Note: the PDK is modified. The flow below ran on ASAP7 with modified .lib files, in which the cells' delays, pin capacitances and power were randomly rescaled. The results are therefore not those of the original ASAP7. The other PDK files (.lef, .gds, wire RC) are unchanged.

[config.mk]
export PLATFORM = asap7
export DESIGN_NAME = melody_playlist_scheduler
export DESIGN_NICKNAME = d
export VERILOG_FILES = /design/src/rtl/melody_playlist_scheduler.sv
export SDC_FILE = /design/constraint.sdc
export NUM_CORES = 1
export LEC_CHECK = 0
export ABC_CLOCK_PERIOD_IN_PS = 540
export BUFFER_PORTS_ARGS = -buffer_cell BUFx3_ASAP7_75t_R
export CORE_MARGIN = 1
export CORE_UTILIZATION = 45
export CORNER = TC
export DETAILED_ROUTE_END_ITERATION = 7
export HOLD_SLACK_MARGIN = 6.0
export PLACE_DENSITY = 0.76
export SYNTH_ARGS = -nofsm -noshare
export SYNTH_HDL_FRONTEND = slang
export SYNTH_SLANG_ARGS = --single-unit
export TC_NLDM_LIB_FILES = /design/modified/asap7sc7p5t_AO_RVT_TT_nldm_211120.lib /design/modified/asap7sc7p5t_INVBUF_RVT_TT_nldm_220122.lib /design/modified/asap7sc7p5t_OA_RVT_TT_nldm_211120.lib /design/modified/asap7sc7p5t_SIMPLE_RVT_TT_nldm_211120.lib /design/modified/asap7sc7p5t_SEQ_RVT_TT_nldm_220123.lib
[constraint.sdc]
# times in ps, capacitances in fF
create_clock -name clk -period 540 [get_ports clk]
set_clock_uncertainty 15 [all_clocks]
set_input_delay 81 -clock clk [delete_from_list [all_inputs] [get_ports clk]]
set_output_delay 81 -clock clk [all_outputs]
set_load 1 [all_outputs]
[src/rtl/melody_playlist_scheduler.sv]
// Playlist scheduler for the melody sequencer: walks tracks, repeats plays, inserts gaps, obeys start/stop/skip.
// Build option PLAYLIST_GAP_EN adds a GAP_CLOCKS silence counter once the sequencer reports idle.
module melody_playlist_scheduler #(
  parameter int NUM_TRACKS = 4,
  parameter int TRACK_W    = 2,
  parameter int GAP_CLOCKS = 25_000_000
) (
  input  logic                     clk,
  input  logic                     rst_n,
  input  logic                     start,
  input  logic                     stop,
  input  logic                     skip,
  input  logic                     repeat_all,
  input  logic [NUM_TRACKS*32-1:0] tempo_table,
  input  logic [NUM_TRACKS*4-1:0]  repeat_table,
  input  logic                     seq_melody_end,
  input  logic                     seq_playing,
  output logic                     seq_enable,
  output logic                     seq_loop,
  output logic [31:0]              seq_tempo_clocks,
  output logic [TRACK_W-1:0]       track_sel,
  output logic [3:0]               rep_cnt,
  output logic                     busy,
  output logic                     playlist_done,
  output logic [1:0]               dbg_state
);
  typedef enum logic [1:0] {IDLE = 2'd0, RUN = 2'd1, GAP = 2'd2} state_e;
  localparam logic [TRACK_W-1:0] LAST_TRACK = TRACK_W'(NUM_TRACKS - 1);

  state_e             state_q, state_d;
  logic [TRACK_W-1:0] track_q, track_d, next_track;
  logic [3:0]         rep_q, rep_d, cur_repeats, eff_repeats;
  logic [31:0]        tempo_q, tempo_d;
  logic               done_q, done_d;
  logic               advance, gap_restart, gap_done;

  assign cur_repeats = repeat_table[int'(track_q)*4 +: 4];
  assign eff_repeats = (cur_repeats == 4'd0) ? 4'd1 : cur_repeats;
  assign next_track  = (track_q == LAST_TRACK) ? '0 : track_q + 1'b1;

`ifdef PLAYLIST_GAP_EN
  // The counter arms on the first GAP cycle with the sequencer idle, then runs GAP_CLOCKS cycles.
  logic        gap_armed_q, gap_armed_d;
  logic [31:0] gap_cnt_q, gap_cnt_d;

  assign gap_done = gap_armed_q ? (gap_cnt_q == 32'(GAP_CLOCKS - 1))
                                : (!seq_playing && (GAP_CLOCKS == 0));

  always_comb begin
    gap_armed_d = gap_armed_q;
    gap_cnt_d   = gap_cnt_q;
    if (state_q != GAP || gap_restart) begin
      gap_armed_d = 1'b0;
      gap_cnt_d   = '0;
    end else if (!gap_armed_q) begin
      gap_armed_d = !seq_playing;
    end else begin
      gap_cnt_d = gap_cnt_q + 32'd1;
    end
  end

  always_ff @(posedge clk or negedge rst_n) begin
    if (!rst_n) begin
      gap_armed_q <= 1'b0;
      gap_cnt_q   <= '0;
    end else begin
      gap_armed_q <= gap_armed_d;
      gap_cnt_q   <= gap_cnt_d;
    end
  end
`else
  assign gap_done = !seq_playing;
`endif

  // Command priority: stop > skip > end-of-melody > start; gap expiry only when nothing else acts.
  always_comb begin
    state_d     = state_q;
    track_d     = track_q;
    rep_d       = rep_q;
    tempo_d     = tempo_q;
    done_d      = 1'b0;
    advance     = 1'b0;
    gap_restart = 1'b0;
    if (stop && state_q != IDLE) begin
      state_d = IDLE;
    end else if (skip && state_q != IDLE) begin
      advance = 1'b1;
    end else if (seq_melody_end && state_q == RUN) begin
      if (({1'b0, rep_q} + 5'd1) < {1'b0, eff_repeats}) begin
        rep_d       = (rep_q == 4'd15) ? rep_q : rep_q + 4'd1;
        state_d     = GAP;
        gap_restart = 1'b1;
      end else begin
        advance = 1'b1;
      end
    end else if (start && state_q == IDLE) begin
      track_d = '0;
      rep_d   = '0;
      tempo_d = tempo_table[31:0];
      state_d = RUN;
    end else if (state_q == GAP && gap_done) begin
      state_d = RUN;
    end

    if (advance) begin
      if (track_q == LAST_TRACK && !repeat_all) begin
        state_d = IDLE;
        done_d  = 1'b1;
      end else begin
        track_d     = next_track;
        rep_d       = '0;
        tempo_d     = tempo_table[int'(next_track)*32 +: 32];
        state_d     = GAP;
        gap_restart = 1'b1;
      end
    end
  end

  always_ff @(posedge clk or negedge rst_n) begin
    if (!rst_n) begin
      state_q <= IDLE;
      track_q <= '0;
      rep_q   <= '0;
      tempo_q <= '0;
      done_q  <= 1'b0;
    end else begin
      state_q <= state_d;
      track_q <= track_d;
      rep_q   <= rep_d;
      tempo_q <= tempo_d;
      done_q  <= done_d;
    end
  end

  // Drop enable in the end-pulse cycle so the sequencer cannot restart before RUN is left.
  assign seq_enable       = (state_q == RUN) & ~seq_melody_end;
  assign seq_loop         = 1'b0;
  assign seq_tempo_clocks = tempo_q;
  assign track_sel        = track_q;
  assign rep_cnt          = rep_q;
  assign busy             = (state_q != IDLE);
  assign playlist_done    = done_q;
  assign dbg_state        = state_q;
endmodule

[asap7_excerpts/config.mk]
# Some lines of asap7/config.mk
# A value set with ?= is a default, which the design's own settings replace.
export DONT_USE_CELLS          = *x1p*_ASAP7* *xp*_ASAP7*
export DONT_USE_CELLS          += SDF* ICG*
export IO_PLACER_H             ?= M4
export IO_PLACER_V             ?= M5
export PLACE_DENSITY ?= 0.60
export MIN_ROUTING_LAYER       ?= M2
export MIN_CLK_ROUTING_LAYER   ?= M4
export MAX_ROUTING_LAYER       ?= M7
[asap7_excerpts/tech.lef]
# Some lines of asap7/lef/asap7_tech_1x_201209.lef
LAYER M1
  TYPE ROUTING ;
  DIRECTION VERTICAL ;
  PITCH 0.036 ;
  WIDTH 0.018 ;
END M1
LAYER M2
  TYPE ROUTING ;
  DIRECTION HORIZONTAL ;
  WIDTH 0.018 ;
  PITCH 0.045 0.036 ;
END M2
LAYER M3
  TYPE ROUTING ;
  DIRECTION VERTICAL ;
  PITCH 0.036 ;
  WIDTH 0.018 ;
END M3
LAYER M4
  TYPE ROUTING ;
  DIRECTION HORIZONTAL ;
  PITCH 0.048 ;
  WIDTH 0.024 ;
END M4
LAYER M5
  TYPE ROUTING ;
  DIRECTION VERTICAL ;
  PITCH 0.048 ;
  WIDTH 0.024 ;
END M5
LAYER M6
  TYPE ROUTING ;
  DIRECTION HORIZONTAL ;
  PITCH 0.064 ;
  WIDTH 0.032 ;
END M6
LAYER M7
  TYPE ROUTING ;
  DIRECTION VERTICAL ;
  PITCH 0.064 ;
  WIDTH 0.032 ;
  TYPE ROUTING ;
  DIRECTION VERTICAL ;
END M7
# Some lines of asap7/lef/asap7sc7p5t_28_R_1x_220121a.lef
SITE asap7sc7p5t
  CLASS CORE ;
  SIZE 0.054 BY 0.270 ;
END asap7sc7p5t
[asap7_excerpts/setRC.tcl]
# Some lines of asap7/setRC.tcl
# Resistance in kohm and capacitance in fF, per um of wire. Final timing uses extracted values instead.
set_layer_rc -layer M2 -resistance 4.62311E-02 -capacitance 1.84542E-01
set_layer_rc -layer M3 -resistance 3.63251E-02 -capacitance 1.53955E-01
set_layer_rc -layer M4 -resistance 2.03083E-02 -capacitance 1.89434E-01
set_layer_rc -layer M5 -resistance 1.93005E-02 -capacitance 1.71593E-01
set_layer_rc -layer M6 -resistance 1.18619E-02 -capacitance 1.76146E-01
set_layer_rc -layer M7 -resistance 1.25311E-02 -capacitance 1.47030E-01
set_wire_rc -signal -resistance 3.23151E-02 -capacitance 1.73323E-01
set_wire_rc -clock -resistance 5.13971E-02 -capacitance 1.44549E-01
[asap7_excerpts/modified/cells.lib]
/* Modified .lib (not the original ASAP7 values) */
/* An excerpt, not the whole library; the values are the modified ones that the flow read. It holds,
   for a selection of cell families, the type with the most total area after synthesis of the first
   run. Some cells of the worst setup path after synthesis of the first run are included. Delay
   tables are given for some arcs of that path, cut to the rows and columns near its slews and
   loads. Of an arc's conditions, only those that set its delay on the path are kept. The other
   tables are samples, cut to their first index points. All files have the units and conditions of
   the first. Everything else is left out. */
/* /design/modified/asap7sc7p5t_AO_RVT_TT_nldm_211120.lib (modified) */
library (asap7sc7p5t_AO_RVT_TT_nldm_211120) {
  delay_model : table_lookup;
  capacitive_load_unit (1,ff);
  leakage_power_unit : "1pW";
  time_unit : "1ps";
  voltage_unit : "1V";
  nom_voltage : 0.7;
  lu_table_template (delay_template_7x7_x1) {
    variable_1 : input_net_transition;
    variable_2 : total_output_net_capacitance;
  }
  power_lut_template (power_template_7x7_x1) {
    variable_1 : input_transition_time;
    variable_2 : total_output_net_capacitance;
  }
  cell (AO21x1_ASAP7_75t_R) {
    area : 0.08748;
    leakage_power () {
      value : 104.346;
    }
    pin (Y) {
      direction : output;
      function : "(A1 * A2) + (B)";
      internal_power () {
        related_pin : "B";
        when : "(!A1 * !A2)";
        rise_power (power_template_7x7_x1) {
          index_1 ("5, 10");
          index_2 ("0.72, 1.44, 2.88");
          values ( \
            "0.131394, 0.136664, 0.140979", \
            "0.125986, 0.130958, 0.135431" \
          );
        }
      }
    }
    pin (A1) {
      direction : input;
      capacitance : 0.411459;
      rise_capacitance : 0.411459;
      fall_capacitance : 0.405134;
    }
    pin (A2) {
      direction : input;
      capacitance : 0.421815;
      rise_capacitance : 0.421815;
      fall_capacitance : 0.421511;
    }
    pin (B) {
      direction : input;
      capacitance : 0.422345;
      rise_capacitance : 0.417737;
      fall_capacitance : 0.422345;
    }
  }
  cell (AO21x2_ASAP7_75t_R) {
    area : 0.10206;
    pin (Y) {
      direction : output;
      function : "(A1 * A2) + (B)";
      timing () {
        related_pin : "B";
        timing_sense : positive_unate;
        timing_type : combinational;
        when : "(!A1 * A2)";
        cell_fall (delay_template_7x7_x1) {
          index_1 ("10, 20");
          index_2 ("1.44, 2.88");
          values ( \
            "29.825, 33.7259", \
            "32.6921, 36.6199" \
          );
        }
      }
    }
    pin (A1) {
      direction : input;
      capacitance : 0.411691;
      rise_capacitance : 0.411691;
      fall_capacitance : 0.406087;
    }
    pin (A2) {
      direction : input;
      capacitance : 0.423132;
      rise_capacitance : 0.423132;
      fall_capacitance : 0.422835;
    }
    pin (B) {
      direction : input;
      capacitance : 0.42361;
      rise_capacitance : 0.418252;
      fall_capacitance : 0.42361;
    }
  }
  cell (AOI211x1_ASAP7_75t_R) {
    area : 0.17496;
    pin (Y) {
      direction : output;
      function : "(!A1 * !B * !C) + (!A2 * !B * !C)";
      timing () {
        related_pin : "C";
        timing_sense : negative_unate;
        timing_type : combinational;
        when : "(!A1 * A2 * !B)";
        cell_rise (delay_template_7x7_x1) {
          index_1 ("5, 10, 20");
          index_2 ("0.72, 1.44");
          values ( \
            "13.6124, 18.4125", \
            "15.0498, 19.9184", \
            "18.3614, 23.2037" \
          );
        }
      }
    }
    pin (A1) {
      direction : input;
      capacitance : 0.6078;
      rise_capacitance : 0.601887;
      fall_capacitance : 0.6078;
    }
    pin (A2) {
      direction : input;
      capacitance : 0.669743;
      rise_capacitance : 0.658063;
      fall_capacitance : 0.669743;
    }
    pin (B) {
      direction : input;
      capacitance : 0.651697;
      rise_capacitance : 0.641553;
      fall_capacitance : 0.651697;
    }
    pin (C) {
      direction : input;
      capacitance : 0.713501;
      rise_capacitance : 0.713501;
      fall_capacitance : 0.712997;
    }
  }
}
/* /design/modified/asap7sc7p5t_INVBUF_RVT_TT_nldm_220122.lib (modified) */
library (asap7sc7p5t_INVBUF_RVT_TT_nldm_211120) {
  lu_table_template (delay_template_7x7_x1) {
    variable_1 : input_net_transition;
    variable_2 : total_output_net_capacitance;
  }
  cell (BUFx12f_ASAP7_75t_R) {
    area : 0.26244;
    pin (Y) {
      direction : output;
      function : "A";
      timing () {
        related_pin : "A";
        timing_sense : positive_unate;
        timing_type : combinational;
        cell_fall (delay_template_7x7_x1) {
          index_1 ("5, 10, 20, 40");
          index_2 ("5.76, 11.52");
          values ( \
            "17.3908, 19.9166", \
            "19.3899, 21.9225", \
            "23.1361, 25.6593", \
            "29.52, 32.1266" \
          );
        }
      }
    }
    pin (A) {
      direction : input;
      capacitance : 2.41317;
      rise_capacitance : 2.41317;
      fall_capacitance : 2.41165;
    }
  }
  cell (BUFx2_ASAP7_75t_R) {
    area : 0.0729;
    leakage_power () {
      value : 105.048;
    }
    pin (Y) {
      direction : output;
      function : "A";
    }
    pin (A) {
      direction : input;
      capacitance : 0.550307;
      rise_capacitance : 0.550307;
      fall_capacitance : 0.550257;
    }
  }
  cell (INVx1_ASAP7_75t_R) {
    area : 0.04374;
    leakage_power () {
      value : 41.4386;
    }
    pin (Y) {
      direction : output;
      function : "!A";
    }
    pin (A) {
      direction : input;
      capacitance : 0.557935;
      rise_capacitance : 0.557935;
      fall_capacitance : 0.557682;
    }
  }
  cell (INVx2_ASAP7_75t_R) {
    area : 0.05832;
    pin (Y) {
      direction : output;
      function : "!A";
      timing () {
        related_pin : "A";
        timing_sense : negative_unate;
        timing_type : combinational;
        cell_rise (delay_template_7x7_x1) {
          index_1 ("10, 20");
          index_2 ("2.88, 5.76");
          values ( \
            "7.38368, 11.1809", \
            "9.78067, 13.7151" \
          );
        }
      }
    }
    pin (A) {
      direction : input;
      capacitance : 1.07353;
      rise_capacitance : 1.07353;
      fall_capacitance : 1.07245;
    }
  }
}
/* /design/modified/asap7sc7p5t_OA_RVT_TT_nldm_211120.lib (modified) */
library (asap7sc7p5t_OA_RVT_TT_nldm_211120) {
  lu_table_template (delay_template_7x7_x1) {
    variable_1 : input_net_transition;
    variable_2 : total_output_net_capacitance;
  }
  power_lut_template (power_template_7x7_x1) {
    variable_1 : input_transition_time;
    variable_2 : total_output_net_capacitance;
  }
  cell (OA21x2_ASAP7_75t_R) {
    area : 0.10206;
    leakage_power () {
      value : 151.149;
    }
    pin (Y) {
      direction : output;
      function : "(A1 * B) + (A2 * B)";
      internal_power () {
        related_pin : "B";
        when : "(!A1 * A2)";
        rise_power (power_template_7x7_x1) {
          index_1 ("5, 10, 20");
          index_2 ("1.44, 2.88, 5.76");
          values ( \
            "0.157901, 0.165532, 0.173274", \
            "0.154535, 0.161936, 0.169875", \
            "0.150731, 0.154157, 0.16278" \
          );
        }
      }
    }
    pin (A1) {
      direction : input;
      capacitance : 0.399372;
      rise_capacitance : 0.393944;
      fall_capacitance : 0.399372;
    }
    pin (A2) {
      direction : input;
      capacitance : 0.421122;
      rise_capacitance : 0.420425;
      fall_capacitance : 0.421122;
    }
    pin (B) {
      direction : input;
      capacitance : 0.412311;
      rise_capacitance : 0.412311;
      fall_capacitance : 0.40688;
    }
  }
  cell (OAI21x1_ASAP7_75t_R) {
    area : 0.11664;
    pin (Y) {
      direction : output;
      function : "(!A1 * !A2) + (!B)";
      timing () {
        related_pin : "A1";
        timing_sense : negative_unate;
        timing_type : combinational;
        cell_fall (delay_template_7x7_x1) {
          index_1 ("10, 20");
          index_2 ("0.72, 1.44");
          values ( \
            "6.67443, 8.3217", \
            "7.95051, 9.87802" \
          );
        }
      }
    }
    pin (A1) {
      direction : input;
      capacitance : 0.800928;
      rise_capacitance : 0.800928;
      fall_capacitance : 0.789876;
    }
    pin (A2) {
      direction : input;
      capacitance : 0.685798;
      rise_capacitance : 0.685798;
      fall_capacitance : 0.685744;
    }
    pin (B) {
      direction : input;
      capacitance : 0.900497;
      rise_capacitance : 0.898956;
      fall_capacitance : 0.900497;
    }
  }
}
/* /design/modified/asap7sc7p5t_SIMPLE_RVT_TT_nldm_211120.lib (modified) */
library (asap7sc7p5t_SIMPLE_RVT_TT_nldm_211120) {
  lu_table_template (delay_template_7x7_x1) {
    variable_1 : input_net_transition;
    variable_2 : total_output_net_capacitance;
  }
  cell (AND2x2_ASAP7_75t_R) {
    area : 0.08748;
    leakage_power () {
      value : 62.9101;
    }
    pin (Y) {
      direction : output;
      function : "(A * B)";
      timing () {
        related_pin : "A";
        timing_sense : positive_unate;
        timing_type : combinational;
        cell_rise (delay_template_7x7_x1) {
          index_1 ("5, 10, 20");
          index_2 ("1.44, 2.88, 5.76");
          values ( \
            "19.8178, 23.4722, 29.8214", \
            "21.0531, 24.6965, 31.0701", \
            "23.4076, 27.0447, 33.402" \
          );
        }
      }
    }
    pin (A) {
      direction : input;
      capacitance : 0.41566;
      rise_capacitance : 0.41566;
      fall_capacitance : 0.404289;
    }
    pin (B) {
      direction : input;
      capacitance : 0.452637;
      rise_capacitance : 0.452381;
      fall_capacitance : 0.452637;
    }
  }
  cell (MAJx2_ASAP7_75t_R) {
    area : 0.13122;
    leakage_power () {
      value : 159.279;
    }
    pin (Y) {
      direction : output;
      function : "(A * B) + (A * C) + (B * C)";
      timing () {
        related_pin : "C";
        timing_sense : positive_unate;
        timing_type : combinational;
        when : "(!A * B)";
        cell_fall (delay_template_7x7_x1) {
          index_1 ("10, 20, 40, 80");
          index_2 ("1.44, 2.88, 5.76");
          values ( \
            "31.3129, 35.1886, 41.5692", \
            "34.4506, 38.3273, 44.7073", \
            "40.1358, 44.0001, 50.3997", \
            "48.6588, 52.7022, 59.3647" \
          );
        }
      }
    }
    pin (A) {
      direction : input;
      capacitance : 0.490047;
      rise_capacitance : 0.489748;
      fall_capacitance : 0.490047;
    }
    pin (B) {
      direction : input;
      capacitance : 0.924722;
      rise_capacitance : 0.917391;
      fall_capacitance : 0.924722;
    }
    pin (C) {
      direction : input;
      capacitance : 0.786388;
      rise_capacitance : 0.786388;
      fall_capacitance : 0.785706;
    }
  }
  cell (NAND2x1_ASAP7_75t_R) {
    area : 0.08748;
    leakage_power () {
      value : 63.8648;
    }
    pin (Y) {
      direction : output;
      function : "(!A) + (!B)";
      timing () {
        related_pin : "A";
        timing_sense : negative_unate;
        timing_type : combinational;
        cell_rise (delay_template_7x7_x1) {
          index_1 ("5, 10");
          index_2 ("0.72, 1.44, 2.88");
          values ( \
            "7.26397, 9.33891, 13.386", \
            "8.46475, 10.6078, 14.6413" \
          );
        }
      }
    }
    pin (A) {
      direction : input;
      capacitance : 0.960478;
      rise_capacitance : 0.960478;
      fall_capacitance : 0.925352;
    }
    pin (B) {
      direction : input;
      capacitance : 0.960621;
      rise_capacitance : 0.959178;
      fall_capacitance : 0.960621;
    }
  }
  cell (NOR2x1_ASAP7_75t_R) {
    area : 0.08748;
    leakage_power () {
      value : 35.287;
    }
    pin (Y) {
      direction : output;
      function : "(!A * !B)";
      timing () {
        related_pin : "A";
        timing_sense : negative_unate;
        timing_type : combinational;
        cell_rise (delay_template_7x7_x1) {
          index_1 ("5, 10, 20");
          index_2 ("0.72, 1.44");
          values ( \
            "11.4902, 14.9637", \
            "13.3517, 16.8526", \
            "16.3073, 20.2029" \
          );
        }
      }
    }
    pin (A) {
      direction : input;
      capacitance : 1.0314;
      rise_capacitance : 0.992655;
      fall_capacitance : 1.0314;
    }
    pin (B) {
      direction : input;
      capacitance : 1.0477;
      rise_capacitance : 1.0477;
      fall_capacitance : 1.04515;
    }
  }
  cell (OR2x2_ASAP7_75t_R) {
    area : 0.08748;
    leakage_power () {
      value : 63.0781;
    }
    pin (Y) {
      direction : output;
      function : "(A) + (B)";
      timing () {
        related_pin : "A";
        timing_sense : positive_unate;
        timing_type : combinational;
        cell_rise (delay_template_7x7_x1) {
          index_1 ("5, 10");
          index_2 ("1.44, 2.88, 5.76");
          values ( \
            "12.7093, 15.0267, 19.1723", \
            "13.9211, 16.2495, 20.397" \
          );
        }
      }
    }
    pin (A) {
      direction : input;
      capacitance : 0.445911;
      rise_capacitance : 0.436003;
      fall_capacitance : 0.445911;
    }
    pin (B) {
      direction : input;
      capacitance : 0.458272;
      rise_capacitance : 0.458272;
      fall_capacitance : 0.457212;
    }
  }
  cell (TIEHIx1_ASAP7_75t_R) {
    area : 0.04374;
    leakage_power () {
      value : 0.692698;
    }
    pin (H) {
      direction : output;
      function : "1";
    }
  }
  cell (XNOR2x2_ASAP7_75t_R) {
    area : 0.16038;
    leakage_power () {
      value : 94.6148;
    }
    pin (Y) {
      direction : output;
      function : "(A * B) + (!A * !B)";
      timing () {
        related_pin : "A";
        timing_sense : positive_unate;
        timing_type : combinational;
        when : "B";
        cell_rise (delay_template_7x7_x1) {
          index_1 ("5, 10");
          index_2 ("1.44, 2.88, 5.76");
          values ( \
            "16.5346, 19.3251, 24.1172", \
            "17.4064, 20.1965, 24.9896" \
          );
        }
      }
    }
    pin (A) {
      direction : input;
      capacitance : 0.933749;
      rise_capacitance : 0.929657;
      fall_capacitance : 0.933749;
    }
    pin (B) {
      direction : input;
      capacitance : 0.902734;
      rise_capacitance : 0.902734;
      fall_capacitance : 0.802339;
    }
  }
}
/* /design/modified/asap7sc7p5t_SEQ_RVT_TT_nldm_220123.lib (modified) */
library (asap7sc7p5t_SEQ_RVT_TT_nldm_220123) {
  lu_table_template (delay_template_7x7) {
    variable_1 : input_net_transition;
    variable_2 : total_output_net_capacitance;
  }
  power_lut_template (passive_power_template_7x1) {
    variable_1 : input_transition_time;
  }
  cell (DFFASRHQNx1_ASAP7_75t_R) {
    area : 0.37908;
    leakage_power () {
      value : 164.476;
    }
    pin (QN) {
      direction : output;
      function : "IQN";
      timing () {
        related_pin : "CLK";
        timing_sense : non_unate;
        timing_type : rising_edge;
        cell_fall (delay_template_7x7) {
          index_1 ("5, 10");
          index_2 ("1.44, 2.88, 5.76");
          values ( \
            "52.3197, 60.4945, 72.5808", \
            "53.8721, 62.0509, 74.1371" \
          );
        }
      }
    }
    pin (CLK) {
      direction : input;
      capacitance : 0.481415;
      rise_capacitance : 0.481415;
      fall_capacitance : 0.47954;
      internal_power () {
        when : "(!D * !RESETN * !SETN * !QN)";
        rise_power (passive_power_template_7x1) {
          index_1 ("5, 10");
          values ( \
            "0.253663, 0.250903" \
          );
        }
      }
    }
    pin (D) {
      direction : input;
      capacitance : 0.584146;
      rise_capacitance : 0.584146;
      fall_capacitance : 0.581105;
    }
    pin (RESETN) {
      direction : input;
      capacitance : 0.769382;
      rise_capacitance : 0.769382;
      fall_capacitance : 0.766817;
    }
    pin (SETN) {
      direction : input;
      capacitance : 1.12263;
      rise_capacitance : 1.12033;
      fall_capacitance : 1.12263;
    }
    ff (IQN,IQNN) {
      clear : "!SETN";
      clocked_on : "CLK";
      next_state : "!D";
      preset : "!RESETN";
    }
  }
}
# results with the modified .lib
### Cells and area after synthesis of the first run, for the excerpt's cell types

Cells by type:

| cell type | count | area of all instances (sq um) |
|---|---|---|
| DFFASRHQNx1 | 41 | 15.542 |
| OA21x2 | 64 | 6.532 |
| AO21x1 | 65 | 5.686 |
| AND2x2 | 61 | 5.336 |
| BUFx2 | 66 | 4.811 |
| OR2x2 | 37 | 3.237 |
| NOR2x1 | 36 | 3.149 |
| INVx1 | 59 | 2.581 |
| NAND2x1 | 16 | 1.400 |
| OAI21x1 | 11 | 1.283 |
| XNOR2x2 | 2 | 0.321 |
| BUFx12f | 1 | 0.262 |
| AO21x2 | 2 | 0.204 |
| AOI211x1 | 1 | 0.175 |
| MAJx2 | 1 | 0.131 |
| INVx2 | 1 | 0.058 |
| TIEHIx1 | 1 | 0.044 |
| other types (17) | 78 | 10.133 |
| all cells | 543 | 60.886 |

### Cell delays on the worst setup path before layout of the first run

No wires, ideal clock.

| start of the path | value |
|---|---|
| kind | register to register |
| clock arrival at the launching flip-flop | 0.0 ps |

Arcs:

| cell type | arc | edges | input transition (ps) | fanout | load capacitance (fF) | cell delay (ps) |
|---|---|---|---|---|---|---|
| DFFASRHQNx1 | CLK -> QN | rise -> fall | 0.0 | 5 | 3.51 | 61.6 |
| BUFx6f | A -> Y | fall -> fall | 38.0 | 10 | 7.10 | 32.0 |
| INVx2 | A -> Y | fall -> rise | 14.6 | 9 | 4.93 | 11.2 |
| OAI21x1 | A1 -> Y | rise -> fall | 16.0 | 1 | 0.42 | 6.7 |
| AO21x1 | A2 -> Y | fall -> fall | 6.6 | 3 | 2.43 | 29.1 |
| MAJx2 | C -> Y | fall -> fall | 23.6 | 5 | 2.53 | 38.4 |
| AO32x1 | B1 -> Y | fall -> fall | 17.5 | 1 | 0.42 | 33.9 |
| AO21x2 | B -> Y | fall -> fall | 11.2 | 3 | 2.34 | 32.6 |
| BUFx6f | A -> Y | fall -> fall | 16.1 | 10 | 7.00 | 24.5 |
| BUFx12f | A -> Y | fall -> fall | 13.6 | 10 | 4.83 | 20.3 |
| AO21x2 | A1 -> Y | fall -> fall | 8.6 | 3 | 2.27 | 30.6 |
| AOI211x1 | C -> Y | fall -> rise | 15.8 | 1 | 0.58 | 16.1 |

| end of the path | value |
|---|---|
| arrival time | 337.0 ps |
| required time | 499.5 ps |
| setup slack | 162.5 ps |

# results with the modified .lib
==> results of run 1 <==
kinds of logic (layout without fill, tap and decap cells):
group | after synthesis | count (layout) | synth area share [%]
flops | 41 | 41 | 25.5
fa+ha+maj | 1 | 1 | 0.216
buf+inv | 131 | 268 | 13.5
simple gates | 163 | 163 | 23.7
compound gates | 202 | 202 | 36.1
xor+xnor | 3 | 3 | 0.790
other cells | 2 | 42 | 0.144
area by class of cell:
| type | count | area, sq um | area share [%] |
|---|---|---|---|
| multi-input cells | 369 | 37.0 | 47.6 |
| repair buffers | 200 | 17.5 | 22.5 |
| flip-flops and latches | 41 | 15.5 | 20.0 |
| inverters | 60 | 2.64 | 3.39 |
| well taps | 84 | 2.45 | 3.15 |
| tie cells | 42 | 1.84 | 2.36 |
| clock buffers | 7 | 0.700 | 0.900 |
| clock inverters | 1 | 0.0875 | 0.112 |
cells in the final DEF (no fill, tap or decap), drive strengths merged:
master and instances:
DFFASRHQN 41, OR3 4, AO21 67, OA21 64
TIELO 1, OR2 37, XOR2 1, XNOR2 2
NAND3 1, OA33 3, AND3 5, AOI211 1
INV 61, BUF 207, AO221 33, AO32 2
TIEHI 41, OAI21 11, AOI21 3, OR4 2
OA211 15, AO22 1, MAJ 1, NAND2 17
AND2 61, AO211 1, NOR2 36, OAI22 1
Yosys cell counts (all sizes together):
library cell and instances:
BUF 71, AO21 67, OA21 64, AND2 61, INV 60, DFFASRHQN 41
OR2 37, NOR2 36, AO221 33, NAND2 17, OA211 15, OAI21 11
AND3 5, OR3 4, AOI21 3, OA33 3, AO32 2, OR4 2
XNOR2 2, AO211 1, AO22 1, AOI211 1, MAJ 1, NAND3 1
OAI22 1, TIEHI 1, TIELO 1, XOR2 1
routing by layer:
metal / share of wire (%) / up-vias / GRT usage, %
M1: - / 2120 / -
M2: 35 / 2825 / 23.5
M3: 45 / 461 / 20.2
M4: 15 / 105 / 4.59
M5: 5.6 / 0 / 3.34
M6: 0 / 0 / 0
M7: 0 / - / 0
flip-flops by register name (all words and copies together), names as in the netlist:
name,cells
rep_cnt,4
playlist_done,1
track_sel,2
seq_tempo_clocks,32
dbg_state,2
critical path, delay by kind of cell (launching register included):
kind            cells  cell delay, ps
compound gates      4             162
simple gates        3             111
flops               1             105
fa+ha+maj           1              42
how the worst max path moves through the flow:
| stage | start | slack, ps | end | cells after the start |
|---|---|---|---|---|
| 6_report | track_sel[1] | 76 | rep_cnt[2] | 8 |
| 3_3_place_gp | track_sel[1] | 85 | rep_cnt[2] | 8 |
| 3_5_place_dp | track_sel[1] | 76 | rep_cnt[2] | 8 |
| 4_1_cts | track_sel[1] | 74 | rep_cnt[2] | 8 |
| 2_1_floorplan | track_sel[1] | 163 | rep_cnt[0] | 11 |
| 5_1_grt | track_sel[1] | 54 | rep_cnt[2] | 8 |
power breakdown:
part / switching, W / internal [W] / total [W]
registers: 0.0000347 / 0.000144 / 0.000179
clock network: 0.0000310 / 0.0000270 / 0.0000580
logic: 0.000228 / 0.000390 / 0.000618
total: 0.000294 / 0.000561 / 0.000855
through the flow:
step / power [W] / util (%) / hold slack [ps] / area [sq um] / setup slack, ps
CTS: 0.000857 / 59.3 / 25.9 / 77.8 / 74.0
floorplan: 0.000737 / - / 34.9 / 62.6 / 163
finish: 0.000855 / 59.3 / 23.4 / 77.8 / 75.8
global placement: 0.000791 / 58.7 / 38.1 / 77.0 / 85.2
global route: 0.000892 / 59.3 / 24.6 / 77.8 / 53.6
detailed placement: 0.000798 / 58.7 / 39.1 / 77.0 / 76.4
==> out/results.ini, run 1 <==
[run_status]
status=finished clean

[sta]
maxSlewViolCount=0
max_freq_ghz=2.15
maxSlewHeadroom_pct=23.1
final.period_utilization_pct=86.0
final-hold-violation-count=0
worst_slew_pin_slew_ps=246
fin_setup_tns_ps=0
rsz0062_at_grt=false
min_period_ps=464
finalSetupViolCount=0

[final_layout]
syn_to_final_growth_pct=27.7
n_fill_cell=771
fin_cells=804
diodes=0
nets=871
layout-drive-gt1-share_pct=55.3

[critical_path]
worstPathRequired_ps=570
worst_ep_arrival_time_ps=495
reg2reg_from=track_sel[1]
max_stage_delay_ps=105
endpoint_kind=flop
rrSetupSlack_ps=76
worstPathMaxFanout=39
crit_chain=NAND2x1 -> OA211x2 -> AO21x1 -> MAJx2 -> AO32x1 -> AO21x2 -> NAND2x2 -> AND3x1
reg2regPathDepth=8
crit_path_start_kind=flop
critPathKind=flop to flop
worst_path_max_delay_cell=DFFASRHQNx1
timing.rr.end=rep_cnt[2]

[clock_network]
numCtsBuffers=5
htreeDepth=2
clk_latency_ps=62
clk_path_buf_depth=2
cts_tree=done
cts_setup_buffers=0
cts_sinks=41
clkSlewWorstSetupHoldPaths_ps=28
root_buffer=BUFx4
ctsHoldBuffers=0
post_cts_resized=0

[routing]
wl_m3_um=728
drt-m2-wl_um=565
final_antenna_net_count=0
drt_iter0_drc=189
drt-total-wl_um=1620
wl_per_cell_um=2.02
wl_m4_um=237
drcViolationCount=0
dr.pass1.iters=4
vias=5511
via_per_inst=6.85

[synthesis]
ys_top_cells_by_area=DFFASRHQNx1, OA21x2, AO21x1
seq_area_frac_synth_pct=25.5
synth_top_area_cell=DFFASRHQNx1
synth.distinct_cells=34
synth_top_area_share_pct=25.5
synth_seq_cells=41
syn_avg_cell_area_sq_um=0.112
synth_area_sq_um=60.9
yosys_warnings=1
netlist_instances=543

[placement]
placed_cells=796
gp_congestion=0.569
port_buffers=194
dp_hpwl_um=1190

[floorplan]
rows=42
die_h_um=13.6
die_area_sq_um=186
initial_core_util_pct=46.5
ioPinCount=196
core_sq_um=131
die_x_um=13.6

[flow_run]
cap_violations=0

[power_and_ir_drop]
power.density_nw_per_um2=11000
p_leak_nw=43.1
peakVddDrop_mv=2.83

[global_routing]
grt_pass1_vias=5305
overflow=0
track_usage_pct=10.5
grt_first_pass_wirelength_um=2520
grt_max_degree=68

[hold_path]
hp-class=input pin to asynchronous set/reset pin

No activity file was read; power rests on OpenSTA's default activity.
==> run 2: changes to the inputs <==
ABC_CLOCK_PERIOD_IN_PS = 510   (was 540)
GPL_ROUTABILITY_DRIVEN = 0   (was not set)
TNS_END_PERCENT = 50   (was not set)
clock period = 510 ps   (was 540 ps; I/O delays follow)
# results with the modified .lib
==> run 2 against run 1 <==
  * Sequential power rose by 7%
  * First-iteration DRC count fell by 21%
  * Wire length rose by 0.74%
  * Die area did not move
  * Design area fell by 0.11%
  * Critical path depth did not move
  * Utilization fell by 0.067 points
  * Global-route usage barely moved
  * Sequential share of layout area barely moved
  * Combinational power rose by 5.7%
  * Final cell count fell by 0.12%
  * Total power rose by 5.7%
  * Critical path type unchanged
==> out/results.ini, run 2 (synthesis results as in run 1) <==
[run_status]
status=finished clean  ; unchanged

[clock_network]
ctsHoldBuffers=0  ; unchanged
cts_tree=done  ; unchanged
post_cts_resized=0  ; unchanged
cts_setup_buffers=0  ; unchanged
cts_sinks=41  ; unchanged
clk_latency_ps=61  ; was 62 ps
root_buffer=BUFx4  ; unchanged
clk_path_buf_depth=2  ; unchanged
htreeDepth=2  ; unchanged
clkSlewWorstSetupHoldPaths_ps=27  ; was 28 ps
numCtsBuffers=5  ; unchanged

[sta]
max_freq_ghz=2.12  ; was 2.15 GHz
rsz0062_at_grt=false  ; unchanged
maxSlewViolCount=0  ; unchanged
final-hold-violation-count=0  ; unchanged
hold_slack_ps=22.7  ; was 23.4 ps
min_period_ps=471  ; was 464 ps
fin_setup_tns_ps=0  ; unchanged
maxSlewHeadroom_pct=34.9  ; was 23.1%
worst_slew_pin_slew_ps=208  ; was 246 ps
final.period_utilization_pct=92.3  ; was 86.0%
finalSetupViolCount=0  ; unchanged

[floorplan]
rows=42  ; unchanged
ioPinCount=196  ; unchanged
core_sq_um=131  ; unchanged
die_area_sq_um=186  ; unchanged
die_h_um=13.6  ; unchanged
initial_core_util_pct=46.5  ; unchanged
die_x_um=13.6  ; unchanged

[global_routing]
grt.busiest_layer=M2  ; unchanged
track_usage_pct=10.5  ; about the same
use_m4_pct=4.42  ; was 4.59%
grt_first_pass_wirelength_um=2520  ; about the same
m2_usage_pct=23.4  ; was 23.5%
m3_usage_pct=20.7  ; was 20.2%
overflow=0  ; unchanged
grt_max_degree=70  ; was 68
grt_pass1_vias=5253  ; was 5305

[critical_path]
worst_ep_arrival_time_ps=501  ; was 495 ps
timing.rr.end=rep_cnt[2]  ; unchanged
endpoint=rep_cnt[2]  ; unchanged
crit_path_start_kind=flop  ; unchanged
worst_path_max_delay_cell=DFFASRHQNx1  ; unchanged
crit_start=track_sel[1]  ; unchanged
rrSetupSlack_ps=39  ; was 76 ps
worstPathMaxFanout=39  ; unchanged
crit_cells=8  ; unchanged
critPathKind=flop to flop  ; unchanged
crit_chain=NAND2x1 -> OA211x2 -> AO21x1 -> MAJx2 -> AO32x1 -> AO21x2 -> NAND2x2 -> AND3x1  ; unchanged
critPathBufInv=0  ; unchanged
reg2regPathDepth=8  ; unchanged
endpoint_kind=flop  ; unchanged
max_stage_delay_ps=104  ; was 105 ps
worstPathRequired_ps=540  ; was 570 ps
reg2reg_from=track_sel[1]  ; unchanged
crit_family=compound AO/OA/AOI/OAI gates  ; unchanged

[hold_path]
hp-class=input pin to asynchronous set/reset pin  ; unchanged

[power_and_ir_drop]
p_leak_nw=43.0  ; was 43.1 nW
power.density_nw_per_um2=11600  ; was 11000 nW/um^2
peakVddDrop_mv=3.26  ; was 2.83 mV

[routing]
final_antenna_net_count=0  ; unchanged
drt-m2-wl_um=566  ; was 565 um
dr.pass1.iters=4  ; unchanged
wl_per_cell_um=2.03  ; was 2.02 um
wl_m3_um=740  ; was 728 um
vias=5568  ; was 5511
drcViolationCount=0  ; unchanged
drt_iter0_drc=149  ; was 189
via_per_inst=6.93  ; was 6.85
wl_m4_um=246  ; was 237 um
drt-total-wl_um=1630  ; was 1620 um

[final_layout]
layout-drive-gt1-share_pct=55.2  ; was 55.3%
fin_cells=803  ; was 804
final_cell_mix=BUFx3, AO21x1, OA21x2  ; unchanged
nets=871  ; unchanged
diodes=0  ; unchanged
largest_reg_flops=32  ; unchanged
n_fill_cell=746  ; was 771
syn_to_final_growth_pct=27.6  ; was 27.7%
final_common_cell=BUFx3  ; unchanged

[placement]
dp_hpwl_um=1200  ; was 1190 um
placed_cells=796  ; unchanged
port_buffers=194  ; unchanged

[flow_run]
cap_violations=0  ; unchanged

## run 2: stage by stage
stage / power [W] / instance area, sq um / setup slack (ps) / util (%)
6_report: 0.000904 / 77.7 / 39.2 / 59.3
5_1_grt: 0.000939 / 77.7 / 24.8 / 59.3
4_1_cts: 0.000905 / 77.7 / 46.6 / 59.3
3_5_place_dp: 0.000846 / 77.0 / 48.7 / 58.7
3_3_place_gp: 0.000838 / 77.0 / 57.1 / 58.7
2_1_floorplan: 0.000781 / 62.6 / 133 / -
## run 2: worst min path at each step
| stage | slack [ps] | cells past startpoint | endpoint |
|---|---|---|---|
| global route | 25 | 1 | seq_tempo_clocks[28] |
| floorplan | 35 | 1 | rep_cnt[3] |
| finish | 23 | 1 | seq_tempo_clocks[28] |
| CTS | 25 | 1 | seq_tempo_clocks[28] |
| global placement | 38 | 1 | rep_cnt[3] |
| detailed placement | 40 | 1 | rep_cnt[3] |
## run 2: layout make-up
type | count | area (sq um) | share of cell area [%]
inverter | 60 | 2.64 | 3.40
tap | 84 | 2.45 | 3.15
tie | 42 | 1.84 | 2.36
sequential | 41 | 15.5 | 20.0
timing repair buffer | 200 | 17.5 | 22.5
multi-input combinational | 369 | 37.0 | 47.7
clock buffer | 7 | 0.700 | 0.901
## run 2: per-layer routing
metal	share of wire [%]	vias to the layer above
M2	35	2896
M4	15	104
M3	45	449
M1	-	2119
M5	4.9	0
M6	0	0
M7	0	-
## run 2: worst register-to-register path, delay by kind of cell (launching register included)
family	cells	stage delay, ps
flip-flops	1	104
adder cells (fa/ha/maj)	1	43
AO/OA/AOI/OAI	4	168
AND/OR/NAND/NOR	3	126
## run 2: power breakdown
part | switching, W | leakage [nW] | internal (W)
sequential | 0.0000393 | 4.09 | 0.000153
clock | 0.0000319 | 0.617 | 0.0000275
combinational | 0.000240 | 38.3 | 0.000412
total | 0.000311 | 43.0 | 0.000593
==> run 3: changes to the inputs <==
ABC_CLOCK_PERIOD_IN_PS = 570   (was 510)
clock period = 570 ps   (was 510 ps; I/O delays follow)
# results with the modified .lib
==> run 3 against run 2 <==
  * Non-clock buffer count shrank 1
  * Clock power grew 17%
  * Combinational power shrank 11%
==> out/results.ini, run 3 (synthesis results as in run 1) <==
[power_and_ir_drop]
power_switching_w=0.000281  ; was 0.000311 W
p_leak_nw=43.4  ; was 43.0 nW
switching_share_pct=34.1  ; was 34.4%
clkPwrFrac_pct=8.4  ; was 6.6%
power.density_nw_per_um2=10600  ; was 11600 nW/um^2
pwr-share-comb_pct=70.3  ; was 72.2%
p_int_w=0.000542  ; was 0.000593 W
peakVddDrop_mv=2.74  ; was 3.26 mV
pwr-share-seq_pct=21.3  ; about the same
fin_total_pwr_w=0.000823  ; was 0.000904 W

[final_layout]
final_cell_mix=BUFx3, AO21x1, OA21x2  ; unchanged
layout-drive-gt1-share_pct=55.2  ; unchanged
n_fill_cell=755  ; was 746
diodes=0  ; unchanged
largest_reg_flops=32  ; unchanged
nets=870  ; was 871
utilization_pct=59.5  ; was 59.3%
fin_cells=803  ; unchanged
syn_to_final_growth_pct=28.0  ; was 27.6%
final_common_cell=BUFx3  ; unchanged

[placement]
placed_cells=795  ; was 796
dp_hpwl_um=1190  ; was 1200 um
port_buffers=194  ; unchanged

[clock_network]
htreeDepth=2  ; unchanged
cts_sinks=41  ; unchanged
cts_setup_buffers=0  ; unchanged
root_buffer=BUFx4  ; unchanged
cts_tree=done  ; unchanged
post_cts_resized=0  ; unchanged
ctsHoldBuffers=0  ; unchanged
numCtsBuffers=5  ; unchanged
clkSlewWorstSetupHoldPaths_ps=29  ; was 27 ps
clk_latency_ps=63  ; was 61 ps
clk_path_buf_depth=2  ; unchanged

[routing]
drt-m2-wl_um=576  ; was 566 um
via_per_inst=6.90  ; was 6.93
drcViolationCount=0  ; unchanged
wl_m4_um=229  ; was 246 um
wl_m3_um=722  ; was 740 um
final_antenna_net_count=0  ; unchanged
wl_per_cell_um=2.03  ; about the same
vias=5539  ; was 5568
dr.pass1.iters=4  ; unchanged
drt_iter0_drc=147  ; was 149
drt-total-wl_um=1630  ; about the same

[flow_run]
cap_violations=0  ; unchanged

[critical_path]
crit_family=compound AO/OA/AOI/OAI gates  ; unchanged
rrSetupSlack_ps=71  ; was 39 ps
reg2reg_from=track_sel[0]  ; was track_sel[1]
worst_path_max_delay_cell=DFFASRHQNx1  ; unchanged
reg2regPathDepth=8  ; unchanged
endpoint_kind=flop  ; unchanged
worstPathRequired_ps=602  ; was 540 ps
critPathKind=flop to flop  ; unchanged
crit_chain=INVx1 -> OA211x2 -> AO21x1 -> MAJx2 -> AO32x1 -> AO21x2 -> NAND2x2 -> AND3x1  ; was NAND2x1 -> OA211x2 -> AO21x1 -> MAJx2 -> AO32x1 -> AO21x2 -> NAND2x2 -> AND3x1
critPathBufInv=1  ; was 0
worstPathMaxFanout=39  ; unchanged
worst_ep_arrival_time_ps=531  ; was 501 ps
timing.rr.end=rep_cnt[2]  ; unchanged
crit_path_start_kind=flop  ; unchanged
max_stage_delay_ps=119  ; was 104 ps

[global_routing]
grt_first_pass_wirelength_um=2490  ; was 2520 um
overflow=0  ; unchanged
grt_pass1_vias=5326  ; was 5253
grt_max_degree=70  ; unchanged
track_usage_pct=10.4  ; was 10.5%

[floorplan]
initial_core_util_pct=46.5  ; unchanged
die_area_sq_um=186  ; unchanged
die_x_um=13.6  ; unchanged
rows=42  ; unchanged
die_h_um=13.6  ; unchanged
core_sq_um=131  ; unchanged
ioPinCount=196  ; unchanged

[sta]
fin_setup_tns_ps=0  ; unchanged
maxSlewViolCount=0  ; unchanged
final-hold-violation-count=0  ; unchanged
maxSlewHeadroom_pct=31.7  ; was 34.9%
max_freq_ghz=2.00  ; was 2.12 GHz
worst_slew_pin_slew_ps=219  ; was 208 ps
rsz0062_at_grt=false  ; unchanged
min_period_ps=499  ; was 471 ps
finalSetupViolCount=0  ; unchanged
final.period_utilization_pct=87.6  ; was 92.3%
hold_slack_ps=27.0  ; was 22.7 ps

[hold_path]
hp-class=input pin to asynchronous set/reset pin  ; unchanged

[run_status]
status=finished clean  ; unchanged

-- run 3: changes by cell type in the layout (fill, tap and decap cells not counted) --
cell,change
INVx4,+1
BUFx16f,+1
BUFx2,-1
BUFx3,-1
-- run 3: metal layers --
metal  GRT usage [%]  part of all wire [%]  up-vias
M7                 0                     0        -
M6                 0                     0        0
M5              3.56                   6.1        0
M4              4.15                    14      102
M3              20.0                    44      446
M2              23.3                    35     2873
M1                 -                     -     2118
-- run 3: cell type report --
type | instances | area [sq um] | area share [%]
Multi-Input combinational cell | 369 | 37.0 | 47.5
Timing Repair Buffer | 199 | 17.4 | 22.3
Sequential cell | 41 | 15.5 | 19.9
Inverter | 60 | 2.64 | 3.39
Tap cell | 84 | 2.45 | 3.14
Tie cell | 42 | 1.84 | 2.36
Clock buffer | 7 | 0.948 | 1.22
Clock inverter | 1 | 0.0875 | 0.112
-- run 3: how the worst max path moves through the flow --
stage / start / end / slack, ps / cells after the start
6_report: track_sel[0] / rep_cnt[2] / 71 / 8
3_3_place_gp: track_sel[0] / rep_cnt[2] / 83 / 8
2_1_floorplan: repeat_table[7] / rep_cnt[0] / 188 / 10
4_1_cts: track_sel[0] / rep_cnt[2] / 77 / 8
5_1_grt: track_sel[0] / rep_cnt[2] / 53 / 8
3_5_place_dp: track_sel[0] / rep_cnt[2] / 79 / 8
-- run 3: power groups by stage --
| stage | sequential (W) | combinational, W | clock, W |
|---|---|---|---|
| after CTS | 0.000175 | 0.000579 | 0.0000702 |
| after global placement | 0.000177 | 0.000571 | 0 |
| after detailed placement | 0.000177 | 0.000578 | 0 |
| after global routing | 0.000178 | 0.000605 | 0.0000722 |
| final | 0.000175 | 0.000578 | 0.0000694 |
| after floorplan | 0.000165 | 0.000533 | 0 |
-- run 3: per-stage QoR --
step	area (sq um)	setup slack [ps]
final	77.9	70.8
after global routing	77.9	52.6
after detailed placement	76.9	78.7
after floorplan	62.6	188
after global placement	76.9	82.5
after CTS	77.9	76.8
